[src/rtl/fano_sym_reader.sv]
`default_nettype none
// ============================================================================
// Module   : fano_sym_reader
// Purpose  : Frame reader between the soft-symbol FIFO and the Fano decoder.
//            Pulls rate-1/2 soft-symbol pairs from a non-FWFT FIFO with a
//            one-cycle read latency. For each pair it computes the four branch
//            metrics and queues them in a 2-entry buffer. The decoder takes
//            entries over a valid/ready handshake, together with the pair
//            index and a last-of-frame flag.
// Ports    : Clk, Rst (async, active-low)
//            Start/Busy/Done  - frame control (FRAME_LEN pairs per frame)
//            rdData/rdRe/rdEmpty - FIFO read port
//            oValid/oReady/oBm/oIdx/oLast - decoder-side handshake
// Config   : FANO_SYM_READER_SAT_EN defined   -> metrics clamp to METRIC_W
//            FANO_SYM_READER_SAT_EN undefined -> metrics wrap to METRIC_W LSBs
// Revision : 1.0 - initial release
// ============================================================================
module fano_sym_reader #(
    parameter int SOFT_W    = 3,
    parameter int METRIC_W  = 6,
    parameter int BIAS      = 4,
    parameter int FRAME_LEN = 64,
    parameter int IDX_W     = $clog2(FRAME_LEN)
) (
    input  logic                    Clk,
    input  logic                    Rst,
    input  logic                    Start,
    output logic                    Busy,
    output logic                    Done,
    input  logic [2*SOFT_W-1:0]     rdData,
    output logic                    rdRe,
    input  logic                    rdEmpty,
    output logic                    oValid,
    input  logic                    oReady,
    output logic [4*METRIC_W-1:0]   oBm,
    output logic [IDX_W-1:0]        oIdx,
    output logic                    oLast
);

    // Request counter must be able to hold FRAME_LEN itself.
    localparam int                  c_CNT_W    = IDX_W + 1;
    localparam logic [c_CNT_W-1:0]  c_FRAME    = c_CNT_W'(FRAME_LEN);
    localparam logic [c_CNT_W-1:0]  c_CNT_ONE  = c_CNT_W'(1);
    localparam logic [IDX_W-1:0]    c_LAST_IDX = IDX_W'(FRAME_LEN - 1);
    localparam logic [IDX_W-1:0]    c_IDX_ONE  = IDX_W'(1);

    // Arithmetic width of the metric datapath. Wrapping to METRIC_W bits
    // gives the same result as computing at 32 bits and truncating, so the
    // wrap build works directly at METRIC_W; the clamp build needs the full
    // range to detect overflow.
`ifdef FANO_SYM_READER_SAT_EN
    localparam int c_AW = 32;
    localparam logic signed [31:0]       c_HI   = 32'((1 << (METRIC_W - 1)) - 1);
    localparam logic signed [31:0]       c_LO   = -c_HI - 32'sd1;
    localparam logic [METRIC_W-1:0]      c_HI_M = METRIC_W'(c_HI);
    localparam logic [METRIC_W-1:0]      c_LO_M = METRIC_W'(c_LO);
`else
    localparam int c_AW = METRIC_W;
`endif
    localparam logic signed [c_AW-1:0] c_MAX  = c_AW'((1 << SOFT_W) - 1);
    localparam logic signed [c_AW-1:0] c_BIAS = c_AW'(BIAS);

    typedef enum logic [1:0] {
        S_IDLE  = 2'd0,
        S_RUN   = 2'd1,
        S_DRAIN = 2'd2
    } state_t;

    state_t                 r_state;
    logic [c_CNT_W-1:0]     r_req_cnt;
    logic [IDX_W-1:0]       r_acc_cnt;
    logic [IDX_W-1:0]       r_wr_idx;
    logic                   r_infl;
    logic [1:0]             r_occ;
    logic                   r_head;
    logic                   r_tail;
    logic [4*METRIC_W-1:0]  r_bm_mem  [2];
    logic [IDX_W-1:0]       r_idx_mem [2];
    logic [1:0]             r_last_mem;

    logic                   w_pop;
    logic                   w_push;
    logic [2:0]             w_occ_after;
    logic [SOFT_W-1:0]      w_sym0;
    logic [SOFT_W-1:0]      w_sym1;
    logic signed [c_AW-1:0] w_s0;
    logic signed [c_AW-1:0] w_s1;
    logic [4*METRIC_W-1:0]  w_bm;

    // ------------------------------------------------------------------
    // Handshake and read issue
    // ------------------------------------------------------------------
    assign oValid = (r_occ != 2'd0);
    assign w_pop  = oValid & oReady;
    assign w_push = r_infl;           // FIFO data is valid the cycle after rdRe
    assign oBm    = r_bm_mem[r_head];
    assign oIdx   = r_idx_mem[r_head];
    assign oLast  = r_last_mem[r_head];
    assign Busy   = (r_state != S_IDLE);
    assign Done   = w_pop & (r_acc_cnt == c_LAST_IDX);

    // Occupancy at the end of this cycle, counting the read already in
    // flight. A new read is issued only if its data will still fit.
    assign w_occ_after = {1'b0, r_occ} + {2'b00, r_infl} - {2'b00, w_pop};

    assign rdRe = (r_state == S_RUN) & ~rdEmpty & (r_req_cnt < c_FRAME)
                & (w_occ_after < 3'd2);

    // ------------------------------------------------------------------
    // Branch metrics: bm[k] = BIAS - dist(sym0,c0) - dist(sym1,c1),
    // k = {c0,c1}; dist(s,b) = b ? MAX-s : s (offset-binary soft symbols)
    // ------------------------------------------------------------------
    assign w_sym0 = rdData[2*SOFT_W-1:SOFT_W];
    assign w_sym1 = rdData[SOFT_W-1:0];
    assign w_s0   = c_AW'(w_sym0);
    assign w_s1   = c_AW'(w_sym1);

    generate
        for (genvar k = 0; k < 4; k++) begin : g_bm
            localparam bit c_C0 = ((k / 2) % 2) == 1;
            localparam bit c_C1 = (k % 2) == 1;

            logic signed [c_AW-1:0] w_d0;
            logic signed [c_AW-1:0] w_d1;
            logic signed [c_AW-1:0] w_full;

            assign w_d0   = c_C0 ? (c_MAX - w_s0) : w_s0;
            assign w_d1   = c_C1 ? (c_MAX - w_s1) : w_s1;
            assign w_full = c_BIAS - w_d0 - w_d1;
`ifdef FANO_SYM_READER_SAT_EN
            assign w_bm[k*METRIC_W +: METRIC_W] =
                (w_full > c_HI) ? c_HI_M :
                (w_full < c_LO) ? c_LO_M : w_full[METRIC_W-1:0];
`else
            assign w_bm[k*METRIC_W +: METRIC_W] = w_full;
`endif
        end
    endgenerate

    // ------------------------------------------------------------------
    // FSM, counters and 2-entry output buffer
    // ------------------------------------------------------------------
    always_ff @(posedge Clk or negedge Rst) begin
        if (!Rst) begin
            r_state    <= S_IDLE;
            r_req_cnt  <= '0;
            r_acc_cnt  <= '0;
            r_wr_idx   <= '0;
            r_infl     <= 1'b0;
            r_occ      <= 2'd0;
            r_head     <= 1'b0;
            r_tail     <= 1'b0;
            r_last_mem <= 2'b00;
            for (int i = 0; i < 2; i++) begin
                r_bm_mem[i]  <= '0;
                r_idx_mem[i] <= '0;
            end
        end else begin
            r_infl <= rdRe;

            if (rdRe) begin
                r_req_cnt <= r_req_cnt + c_CNT_ONE;
            end

            if (w_push) begin
                r_bm_mem[r_tail]   <= w_bm;
                r_idx_mem[r_tail]  <= r_wr_idx;
                r_last_mem[r_tail] <= (r_wr_idx == c_LAST_IDX);
                r_tail             <= ~r_tail;
                r_wr_idx           <= r_wr_idx + c_IDX_ONE;
            end

            if (w_pop) begin
                r_head    <= ~r_head;
                r_acc_cnt <= r_acc_cnt + c_IDX_ONE;
            end

            r_occ <= r_occ + {1'b0, w_push} - {1'b0, w_pop};

            case (r_state)
                S_IDLE: begin
                    r_req_cnt <= '0;
                    r_acc_cnt <= '0;
                    r_wr_idx  <= '0;
                    if (Start) begin
                        r_state <= S_RUN;
                    end
                end
                S_RUN: begin
                    if (Done) begin
                        r_state <= S_IDLE;
                    end else if (r_req_cnt == c_FRAME) begin
                        r_state <= S_DRAIN;
                    end
                end
                S_DRAIN: begin
                    if (Done) begin
                        r_state <= S_IDLE;
                    end
                end
                default: r_state <= S_IDLE;
            endcase
        end
    end

endmodule
`default_nettype wire

[config.mk]
export PLATFORM = ihp-sg13g2
export DESIGN_NAME = fano_sym_reader
export DESIGN_NICKNAME = d
export VERILOG_FILES = /design/src/rtl/fano_sym_reader.sv
export SDC_FILE = /design/constraint.sdc
export NUM_CORES = 1
export LEC_CHECK = 0
export ABC_AREA = 1
export BUFFER_PORTS_ARGS = -buffer_cell sg13g2_buf_2
export CAP_MARGIN = 0
export CORE_ASPECT_RATIO = 2
export CORE_MARGIN = 22
export CORE_UTILIZATION = 32
export DETAILED_ROUTE_END_ITERATION = 7
export MAX_ROUTING_LAYER = Metal4
export SYNTH_ARGS = -nofsm -noshare
export SYNTH_HDL_FRONTEND = slang
export SYNTH_SLANG_ARGS = --single-unit
[constraint.sdc]
create_clock -name Clk -period 2.9 [get_ports Clk]
set_clock_uncertainty 0.05 [all_clocks]
set_input_delay 0.29 -clock Clk [delete_from_list [all_inputs] [get_ports Clk]]
set_output_delay 0.29 -clock Clk [all_outputs]
set_load 0.1 [all_outputs]
==> impl_results.md, run 1 <==
* Register area share after synthesis at 0.539
* Syn Nets at 441
* Clock latency at the later pin of the worst-skew pair at 290 ps
* Failing checks: max-fanout violations
* Yosys cell types at 27
* PostCTS Resize Cnt at 0
* Tightest Hold Check Type: in2reg
* Ys flop type: dfrbpq_1
* Actual slew at the worst max-slew pin at 334 ps
* Site Rows at 54
* Initial Utilization at 0.327
* Syn Area/Cell at 16.1 um^2
* Die width at 148 um
* Final worst-path setup slack at 1110 ps
* Reg area at 0.00372 mm^2
* CTS Sinks at 76
* Clock tree buffer depth at 2
* Leading area contributor after synthesis: dfrbpq_1
* Crit path capture type: output pin
* RSZ-0062 raised after global routing: false
* Post-Place Worst Slack at 1340 ps
* Remaining antenna violation count at 0
* WP data required at 2560 ps
* DR vias at 2992
* H-tree depth reported by CTS at 4
* First-pass GRT wire length at 20.0 mm
* Setup bufs post-CTS at 0
* First-pass iteration count of the detailed router at 4
* HPWL Detailed at 9.85 mm
* Slew Viols, Final at 0
* Final Critical Period at 1790 ps
* Top-area cell type share of the netlist area at 0.539
* Crit path DAT at 1450 ps
* Share of layout cells above drive strength 1 at 0.187
* Area delta synth->final at 17.7%
* Fill cell count at 1355
* Root buf cell: buf_8
* Synth warn at 1
* Placer congestion estimate at 0.629
* Initial antenna violation count at 0
* Max-fanout violation count at 1
* CP Launch Type: register
* Die span in y at 252 um
* Status: finished, violations left
* Period utilization at 0.618
* Port Buf Inserts at 45
* Nets at 512
* Endpoints failing hold at 0
* Slew HR at 0.867
* Clock Pin Slew Worst Setup and Hold Paths at 30 ps
* WS Path Type: reg2out
* PD cells at 663 mW/mm^2
* Crit Path Max Fanout at 8
* Largest net degree at the start of global routing at 17
* Synth top area cells: dfrbpq_1, nand2_1, nor2_1
* Max_cap viols at 0
* Ant. Diodes at 0
* Vias per std cell at 5.95
* Io pins at 46
* Detailed Route WL at 12.5 mm
* Tap Count at 0
* Post-Syn Area at 0.00691 mm^2
* Overflow after GRT at 0
* CTS tree: built
* VDD IR-drop max at 6460 uV
* Setup TNS at 0 ps
* CTS hold repair buffers at 0
* Number of synthesized register bits at 76
* GRT Util Overall at 0.0686
* Die ar. at 0.0372 mm^2
* CTS buffer count at 17
* Core box area at 0.0212 mm^2
* Fmax achieved at 0.558 GHz
* Setup Viol. Count Final at 0
* Combined area of the multi-input logic cells at 0.00276 mm^2
* Vias in the first global route at 3098
* 1st-iter DRT viols at 96
* Residual DRC at 0
* Leakage power at 858 nW
* Final Core Density at 0.384
* Mapped Cells at 430
* Routed len/inst at 24.9 um
==> logic make-up (layout without fill, tap and decap cells) <==
logic type      count (synthesis)  count (layout)  share of synthesized area
simple gates                  188             188                      0.224
flops                          76              76                      0.539
buf+inv                        66             139                     0.0625
compound gates                 65              65                     0.0903
mux                            20              20                     0.0525
xor+xnor                       15              15                     0.0315
==> report_power, final <==
part | internal, mW | switching, mW
combinational | 0.517 | 1.56
sequential | 1.99 | 0.157
clock | 0.828 | 0.340
==> cell usage in the layout (no fill, tap or decap), types with 19 or more instances in the layout <==
cell       n
a21oi_1   26
buf_1     28
buf_2     45
dfrbpq_1  76
inv_1     43
mux2_1    20
nand2_1   69
nand3_1   19
nor2_1    52
o21ai_1   32
==> through the flow <==
stage | cells | total power, mW | instance area (um^2) | hold slack, ps
after CTS | 503 | 5.44 | 8130 | 167
after global placement | 482 | 4.24 | 7360 | 228
after detailed placement | 482 | 4.26 | 7360 | 228
final | 503 | 5.39 | 8130 | 184
after floorplan | 430 | 3.83 | 6910 | 210
after global routing | 503 | 5.64 | 8130 | 192
==> registers in the layout, indices dropped and copies added (netlist names) <==
register    cells
r_wr_idx        6
r_state         2
r_req_cnt       7
r_idx_mem      12
r_bm_mem       36
r_acc_cnt       6
r_head          1
r_tail          1
r_occ           2
r_last_mem      2
r_infl          1
==> cell usage after synthesis, drive strengths merged (2+ instances only) <==
library cell	instances
nand3	19
nor2	55
o21ai	32
nor2b	9
dfrbpq	76
nand4	5
xnor2	10
nand2	82
xor2	5
a21o	2
mux2	20
nor4	2
buf	21
a21oi	31
nor3	13
inv	45
==> final cells by class <==
| type | count | share of cell area |
|---|---|---|
| inverters | 45 | 0.0332 |
| clock inverters | 4 | 0.00268 |
| flip-flops and latches | 76 | 0.458 |
| multi-input cells | 288 | 0.339 |
| repair buffers | 73 | 0.0752 |
| clock buffers | 17 | 0.0921 |
==> worst max-delay path: stages (launching register included) <==
cell	delay, ps
dfrbpq_1	240
buf_1	240
buf_1	240
nand2_1	90
o21ai_1	90
buf_2	260
==> final timing paths <==
check	cells after the start	to	slack, ps	startpoint
setup / recovery	5	oBm[4]	1110	r_head$_DFFE_PN0P_
hold / removal	5	r_state[0]$_DFFE_PN0P_	180	Start
setup reg to reg	7	r_idx_mem[8]$_DFFE_PN0P_	1480	r_infl$_DFF_PN0_
hold reg to reg	2	r_idx_mem[6]$_DFFE_PN0P_	240	r_idx_mem[6]$_DFFE_PN0P_
max in group asynchronous	4	r_bm_mem[32]$_DFFE_PN0P_	1810	Rst
min in group asynchronous	1	r_acc_cnt[4]$_DFFE_PN0P_	200	Rst
==> per-layer routing <==
metal,GRT usage,vias to the layer above,routed length (um)
Metal5,-,-,0
Metal4,0.00138,0,284
Metal3,0.0721,40,5220
Metal2,0.131,1358,7020
Metal1,-,1594,-
No activity file was read; power rests on OpenSTA's default activity.
==> inputs of run 2 (changes only) <==
==> constraint.sdc (replaced) <==
create_clock -name Clk -period 1.55 [get_ports Clk]
set_clock_uncertainty 0.05 [all_clocks]
set_input_delay 0.155 -clock Clk [delete_from_list [all_inputs] [get_ports Clk]]
set_output_delay 0.155 -clock Clk [all_outputs]
set_load 0.1 [all_outputs]
==> run 2 against run 1 <==
The flow still finishes with violations (max-fanout violations). Critical endpoint is now Done. Clock power grew 86%. Combinational power grew 90%. Core utilization grew 0.77 points. Sequential power grew 87%. Final cell count grew 3.0%. Critical path type unchanged. Largest power group unchanged. Die area is the same.
==> impl_results.md, run 2 (same netlist as run 1, synthesis figures left out) <==
* Max_cap viols at 0
* Fmax achieved at 0.700 GHz
* Vias in the first global route at 3092
* Placer congestion estimate at 0.619
* Tightest Hold Check Type: in2async
* 1st-iter DRT viols at 134
* Setup TNS at 0 ps
* RSZ-0062 raised after global routing: false
* Die ar. at 0.0372 mm^2
* H-tree depth reported by CTS at 4
* Largest net degree at the start of global routing at 17
* Metal3 Wirelength at 5.07 mm
* CTS Sinks at 76
* Metal4 wire length at 278 um
* Port Buf Inserts at 45
* Final Critical Period at 1430 ps
* Failing checks: max-fanout violations
* Max reg flops at 36
* Initial antenna violation count at 0
* WL Metal2 at 6.93 mm
* Placed Instance Area at 0.00748 mm^2
* HPWL Detailed at 9.77 mm
* Share of layout cells above drive strength 1 at 0.193
* Tap Count at 0
* Post-Place Worst Slack at 261 ps
* Crit path capture type: output pin
* CTS buffer count at 17
* PD cells at 1220 mW/mm^2
* First-pass iteration count of the detailed router at 4
* Crit path DAT at 1220 ps
* CTS tree: built
* Routed len/inst at 23.7 um
* Design area at 0.00830 mm^2
* CP Launch Type: register
* Die span in y at 252 um
* VDD IR-drop max at 10100 uV
* Most common cell after layout, fill and taps aside: dfrbpq_1
* Ant. Diodes at 0
* Io pins at 46
* Biggest register: r_bm_mem
* Die width at 148 um
* Period utilization at 0.921
* Largest regs: r_bm_mem: 36 flops, r_idx_mem: 12 flops, r_req_cnt: 7 flops
* Top layer used by detailed routing: Metal4
* Remaining antenna violation count at 0
* Area delta synth->final at 20.0%
* Nets at 527
* Core box area at 0.0212 mm^2
* Reg2reg path depth at 6
* Initial Utilization at 0.327
* Max-fanout violation count at 1
* Residual DRC at 0
* Root buf cell: buf_8
* Clock tree buffer depth at 2
* Final worst-path setup slack at 122 ps
* Site Rows at 54
* Overflow after GRT at 0
* Actual slew at the worst max-slew pin at 257 ps
* WP data required at 1340 ps
* DR vias at 2996
* GRT Util Overall at 0.0661
* Endpoints failing hold at 0
* Most frequent cells in the layout: dfrbpq_1, nand2_1, nor2_1
* Slew HR at 0.898
* Leakage power at 853 nW
* Worst hold slack at 19.2 ps
* Status: finished, violations left
* Detailed Route WL at 12.3 mm
* Clock Pin Slew Worst Setup and Hold Paths at 30 ps
* Setup Viol. Count Final at 0
* Slew Viols, Final at 0
* Clock latency at the later pin of the worst-skew pair at 300 ps
* Crit Path Max Fanout at 5
* Vias per std cell at 5.78
* First-pass GRT wire length at 19.4 mm
* WS Path Type: reg2out
* CTS hold repair buffers at 0
## run 2: report_power, final
group	internal [mW]	switching (mW)	total [mW]
Sequential	3.73	0.291	4.02
Combinational	1.03	2.92	3.95
Clock	1.55	0.633	2.18
## run 2: final cells by class
| class | count | area, um^2 |
|---|---|---|
| Timing Repair Buffer | 88 | 771 |
| Sequential cell | 76 | 3730 |
| Inverter | 45 | 270 |
| Clock buffer | 17 | 749 |
| Fill cell | 1336 | 12900 |
| Clock inverter | 4 | 21.8 |
| Multi-Input combinational cell | 288 | 2760 |
## run 2: worst max-delay path: stages (launching register included)
cell	delay (ps)
dfrbpq_2	210
inv_8	30
a21oi_2	120
inv_1	80
nor2_2	80
nand2_1	70
inv_2	50
nand3_1	90
inv_1	80
buf_8	120
## run 2: worst paths after layout
kind                                    startpoint                        to  slack [ps]
worst min-delay path                           Rst  r_acc_cnt[5]$_DFFE_PN0P_          20
min in group Clk                            oReady        r_head$_DFFE_PN0P_          60
worst min register to register  r_tail$_DFFE_PN0P_        r_tail$_DFFE_PN0P_         230
max in group asynchronous                      Rst   r_bm_mem[7]$_DFFE_PN0P_         920
worst max register to register    r_infl$_DFF_PN0_  r_bm_mem[35]$_DFFE_PN0P_         370
worst max-delay path            r_occ[0]$_DFF_PN0_                      Done         120
## run 2: through the flow
stage | util | std cells | total power [mW]
2_1_floorplan | - | 430 | 7.39
3_3_place_gp | 0.354 | 496 | 7.97
3_5_place_dp | 0.354 | 496 | 8.03
4_1_cts | 0.391 | 517 | 10.3
5_1_grt | 0.392 | 518 | 10.6
6_report | 0.392 | 518 | 10.2
## run 2: timing repair
action / CTS / global route
pin swaps: 0 / 1
setup endpoints to repair: 2 / 2
gates resized for setup: 4 / 2
setup buffers: 0 / 1
gates cloned: 0 / 0
## run 2: layer usage
layer   track usage  up-vias
Metal4            0        0
Metal5            -        -
Metal3       0.0705       46
Metal1            -     1617
Metal2        0.126     1333
==> inputs of run 3 (changes only) <==
--- a/config.mk
+++ b/config.mk
@@ -5,12 +5,11 @@
 export SDC_FILE = /design/constraint.sdc
 export NUM_CORES = 1
 export LEC_CHECK = 0
-export ABC_AREA = 1
 export BUFFER_PORTS_ARGS = -buffer_cell sg13g2_buf_2
 export CAP_MARGIN = 0
 export CORE_ASPECT_RATIO = 2
 export CORE_MARGIN = 22
-export CORE_UTILIZATION = 32
+export CORE_UTILIZATION = 40
 export DETAILED_ROUTE_END_ITERATION = 7
 export MAX_ROUTING_LAYER = Metal4
 export SYNTH_ARGS = -nofsm -noshare
==> run 3 against run 2 <==
The run still ends with max-fanout violations unresolved. Critical path depth is 6 lower. Register-to-register slack worse by 30 ps. Cell area shrank 3.5%. Largest cell class unchanged. Combinational power decreased by 6.1%. Sequential share of layout area up 1.6 points. Critical endpoint is now oBm[17]. Clock power about the same. Largest power group unchanged. Count of clock-buffer cells in the layout did not move. Hold slack improved by 42 ps. Sequential cell count unchanged. Power is 2.7% lower.
==> impl_results.md, run 3 <==
* Slew Viols, Final at 0
* Ys flop type: dfrbpq_1
* CTS tree: built
* CTS Sinks at 76
* WL Metal2 at 6.63 mm
* Post-Place Worst Slack at 353 ps
* Ant. Diodes at 0
* Die ar. at 0.0308 mm^2
* Io pins at 46
* RSZ-0062 raised after global routing: false
* Clock latency at the later pin of the worst-skew pair at 290 ps
* Fill cell count at 957
* Failing checks: max-fanout violations
* Actual slew at the worst max-slew pin at 286 ps
* Port Buf Inserts at 45
* Die width at 135 um
* Most common cell in the netlist: dfrbpq_1
* Leading area contributor after synthesis: dfrbpq_1
* Fmax achieved at 0.683 GHz
* First-pass GRT wire length at 18.2 mm
* Post-Syn Area at 0.00670 mm^2
* Core box area at 0.0165 mm^2
* PD cells at 1230 mW/mm^2
* Crit path DAT at 1260 ps
* Status: finished, violations left
* Crit Path Max Fanout at 8
* Period utilization at 0.944
* Metal3 Wirelength at 4.68 mm
* Detailed Route WL at 11.7 mm
* Register area share after synthesis at 0.556
* Compound-Gate Fraction of Synth Area at 0.0940
* Site Rows at 48
* First-pass iteration count of the detailed router at 4
* Routed len/inst at 26.2 um
* WS Path Type: reg2out
* Tap Count at 0
* Share of layout cells above drive strength 1 at 0.175
* Max-fanout violation count at 1
* H-tree depth reported by CTS at 4
* CP Launch Type: register
* Slew HR at 0.886
* XOR/XNOR Fraction of Synth Area at 0.0520
* Syn Nets at 374
* Most common cell after layout, fill and taps aside: dfrbpq_1
* Root buf cell: buf_8
* Crit path capture type: output pin
* Syn Area/Cell at 18.4 um^2
* Synth warn at 1
* Nets at 454
* WP data required at 1340 ps
* Tightest Hold Check Type: in2async
* Endpoints failing hold at 0
* Die span in y at 227 um
* Remaining antenna violation count at 0
* Final Critical Period at 1460 ps
* Setup TNS at 0 ps
* Most frequent cells in the layout: dfrbpq_1, buf_2, o21ai_1
* Biggest register: r_bm_mem
* Overflow after GRT at 0
* Clock tree buffer depth at 2
* Max_cap viols at 0
* CTS buffer count at 17
* HPWL Detailed at 9.29 mm
* Max reg flops at 36
* Residual DRC at 0
* Synth cell count leaders: dfrbpq_1, o21ai_1, nand2_1, mux2_1, nor2_1
* Largest net degree at the start of global routing at 17
* Yosys cell types at 31
* 1st-iter DRT viols at 122
* Clock Pin Slew Worst Setup and Hold Paths at 30 ps
* Largest regs: r_bm_mem: 36 flops, r_idx_mem: 12 flops, r_req_cnt: 7 flops
* VDD IR-drop max at 7630 uV
* GRT Util Overall at 0.0765
* Total Power at 9.88 mW
* Top-area cell type share of the netlist area at 0.556
* Number of synthesized register bits at 76
* Placer congestion estimate at 0.618
* Initial antenna violation count at 0
* DR vias at 2735
* Multiplexer share of the synthesized area at 0.103
* Mapped Cells at 363
* Setup Viol. Count Final at 0
* Largest family of logic cells by synthesized area: simple AND/OR/NAND/NOR gates
* Area delta synth->final at 19.5%
* Vias per std cell at 6.15
* Metal4 wire length at 360 um
* Initial Utilization at 0.405
* Simple-gate share of the synthesized area at 0.155
* Vias in the first global route at 2777
* Final worst-path setup slack at 86.0 ps
* Synth top area cells: dfrbpq_1, mux2_1, o21ai_1
* Leakage power at 587 nW
==> run 3: changes by cell type after synthesis, moves of 5 or more <==
cell,delta
a21oi_1,-13
o21ai_1,+16
inv_1,-24
nand3_1,-12
a21oi_2,-5
nor3_1,-6
nand2_1,-22
mux2_1,+18
nand2b_1,+9
nor2_1,-27
xnor2_1,+6
nand2_2,-13
==> run 3: what timing repair did <==
action                                  4_1_cts  5_1_grt
endpoints found under the hold margin         1        0
setup buffers                                 0        0
hold buffers                                  1        0
endpoints found under the setup margin        0        1
gates resized for setup                       0        1
==> run 3: kinds of logic (layout without fill, tap and decap cells) <==
| kind of cell | Yosys count | count (layout) |
|---|---|---|
| simple gates | 121 | 121 |
| buf+inv | 37 | 119 |
| xor+xnor | 24 | 24 |
| compound gates | 67 | 67 |
| mux | 38 | 38 |
| flops | 76 | 76 |
==> run 3: critical path: stages (launching register included) <==
cell,delay [ps]
dfrbpq_1,310
buf_1,250
mux2_1,220
buf_2,200
==> run 3: path summary, 6_finish.rpt <==
path	from	endpoint	slack, ps	depth (start not counted)
max	r_head$_DFFE_PN0P_	oBm[17]	90	3
min	Rst	r_bm_mem[38]$_DFFE_PN0P_	60	1
max reg2reg	r_infl$_DFF_PN0_	r_req_cnt[3]$_DFFE_PN0P_	340	6
min reg2reg	r_tail$_DFFE_PN0P_	r_tail$_DFFE_PN0P_	230	1
max in group asynchronous	Rst	r_wr_idx[5]$_DFFE_PN0P_	940	3
min in group Clk	oReady	r_head$_DFFE_PN0P_	120	3
==> run 3: layer usage <==
metal,GRT usage,up-vias,part of all wire
Metal1,-,1449,-
Metal2,0.152,1246,0.57
Metal3,0.0744,40,0.40
Metal4,0.00336,0,0.031
Metal5,-,-,0
==> run 3: area by class of cell <==
cell class	count	area [um^2]	share of cell area
Timing Repair Buffer	83	722	0.0902
Clock inverter	4	21.8	0.00272
Multi-Input combinational cell	250	2710	0.338
Inverter	15	81.6	0.0102
Sequential cell	76	3720	0.465
Clock buffer	17	749	0.0936
==> run 3: stage by stage <==
step	utilization	cell area (um^2)	std cells	hold slack, ps
after floorplan	-	6770	363	202
after global placement	0.436	7210	423	221
after detailed placement	0.436	7210	423	220
after CTS	0.483	8000	445	46.6
after global routing	0.484	8010	445	46.7
final	0.484	8010	445	61.5
==> run 3: power by group <==
| group | internal, mW | switching (mW) |
|---|---|---|
| clock network | 1.55 | 0.625 |
| registers | 3.68 | 0.311 |
| logic | 1.00 | 2.71 |
| total | 6.23 | 3.65 |
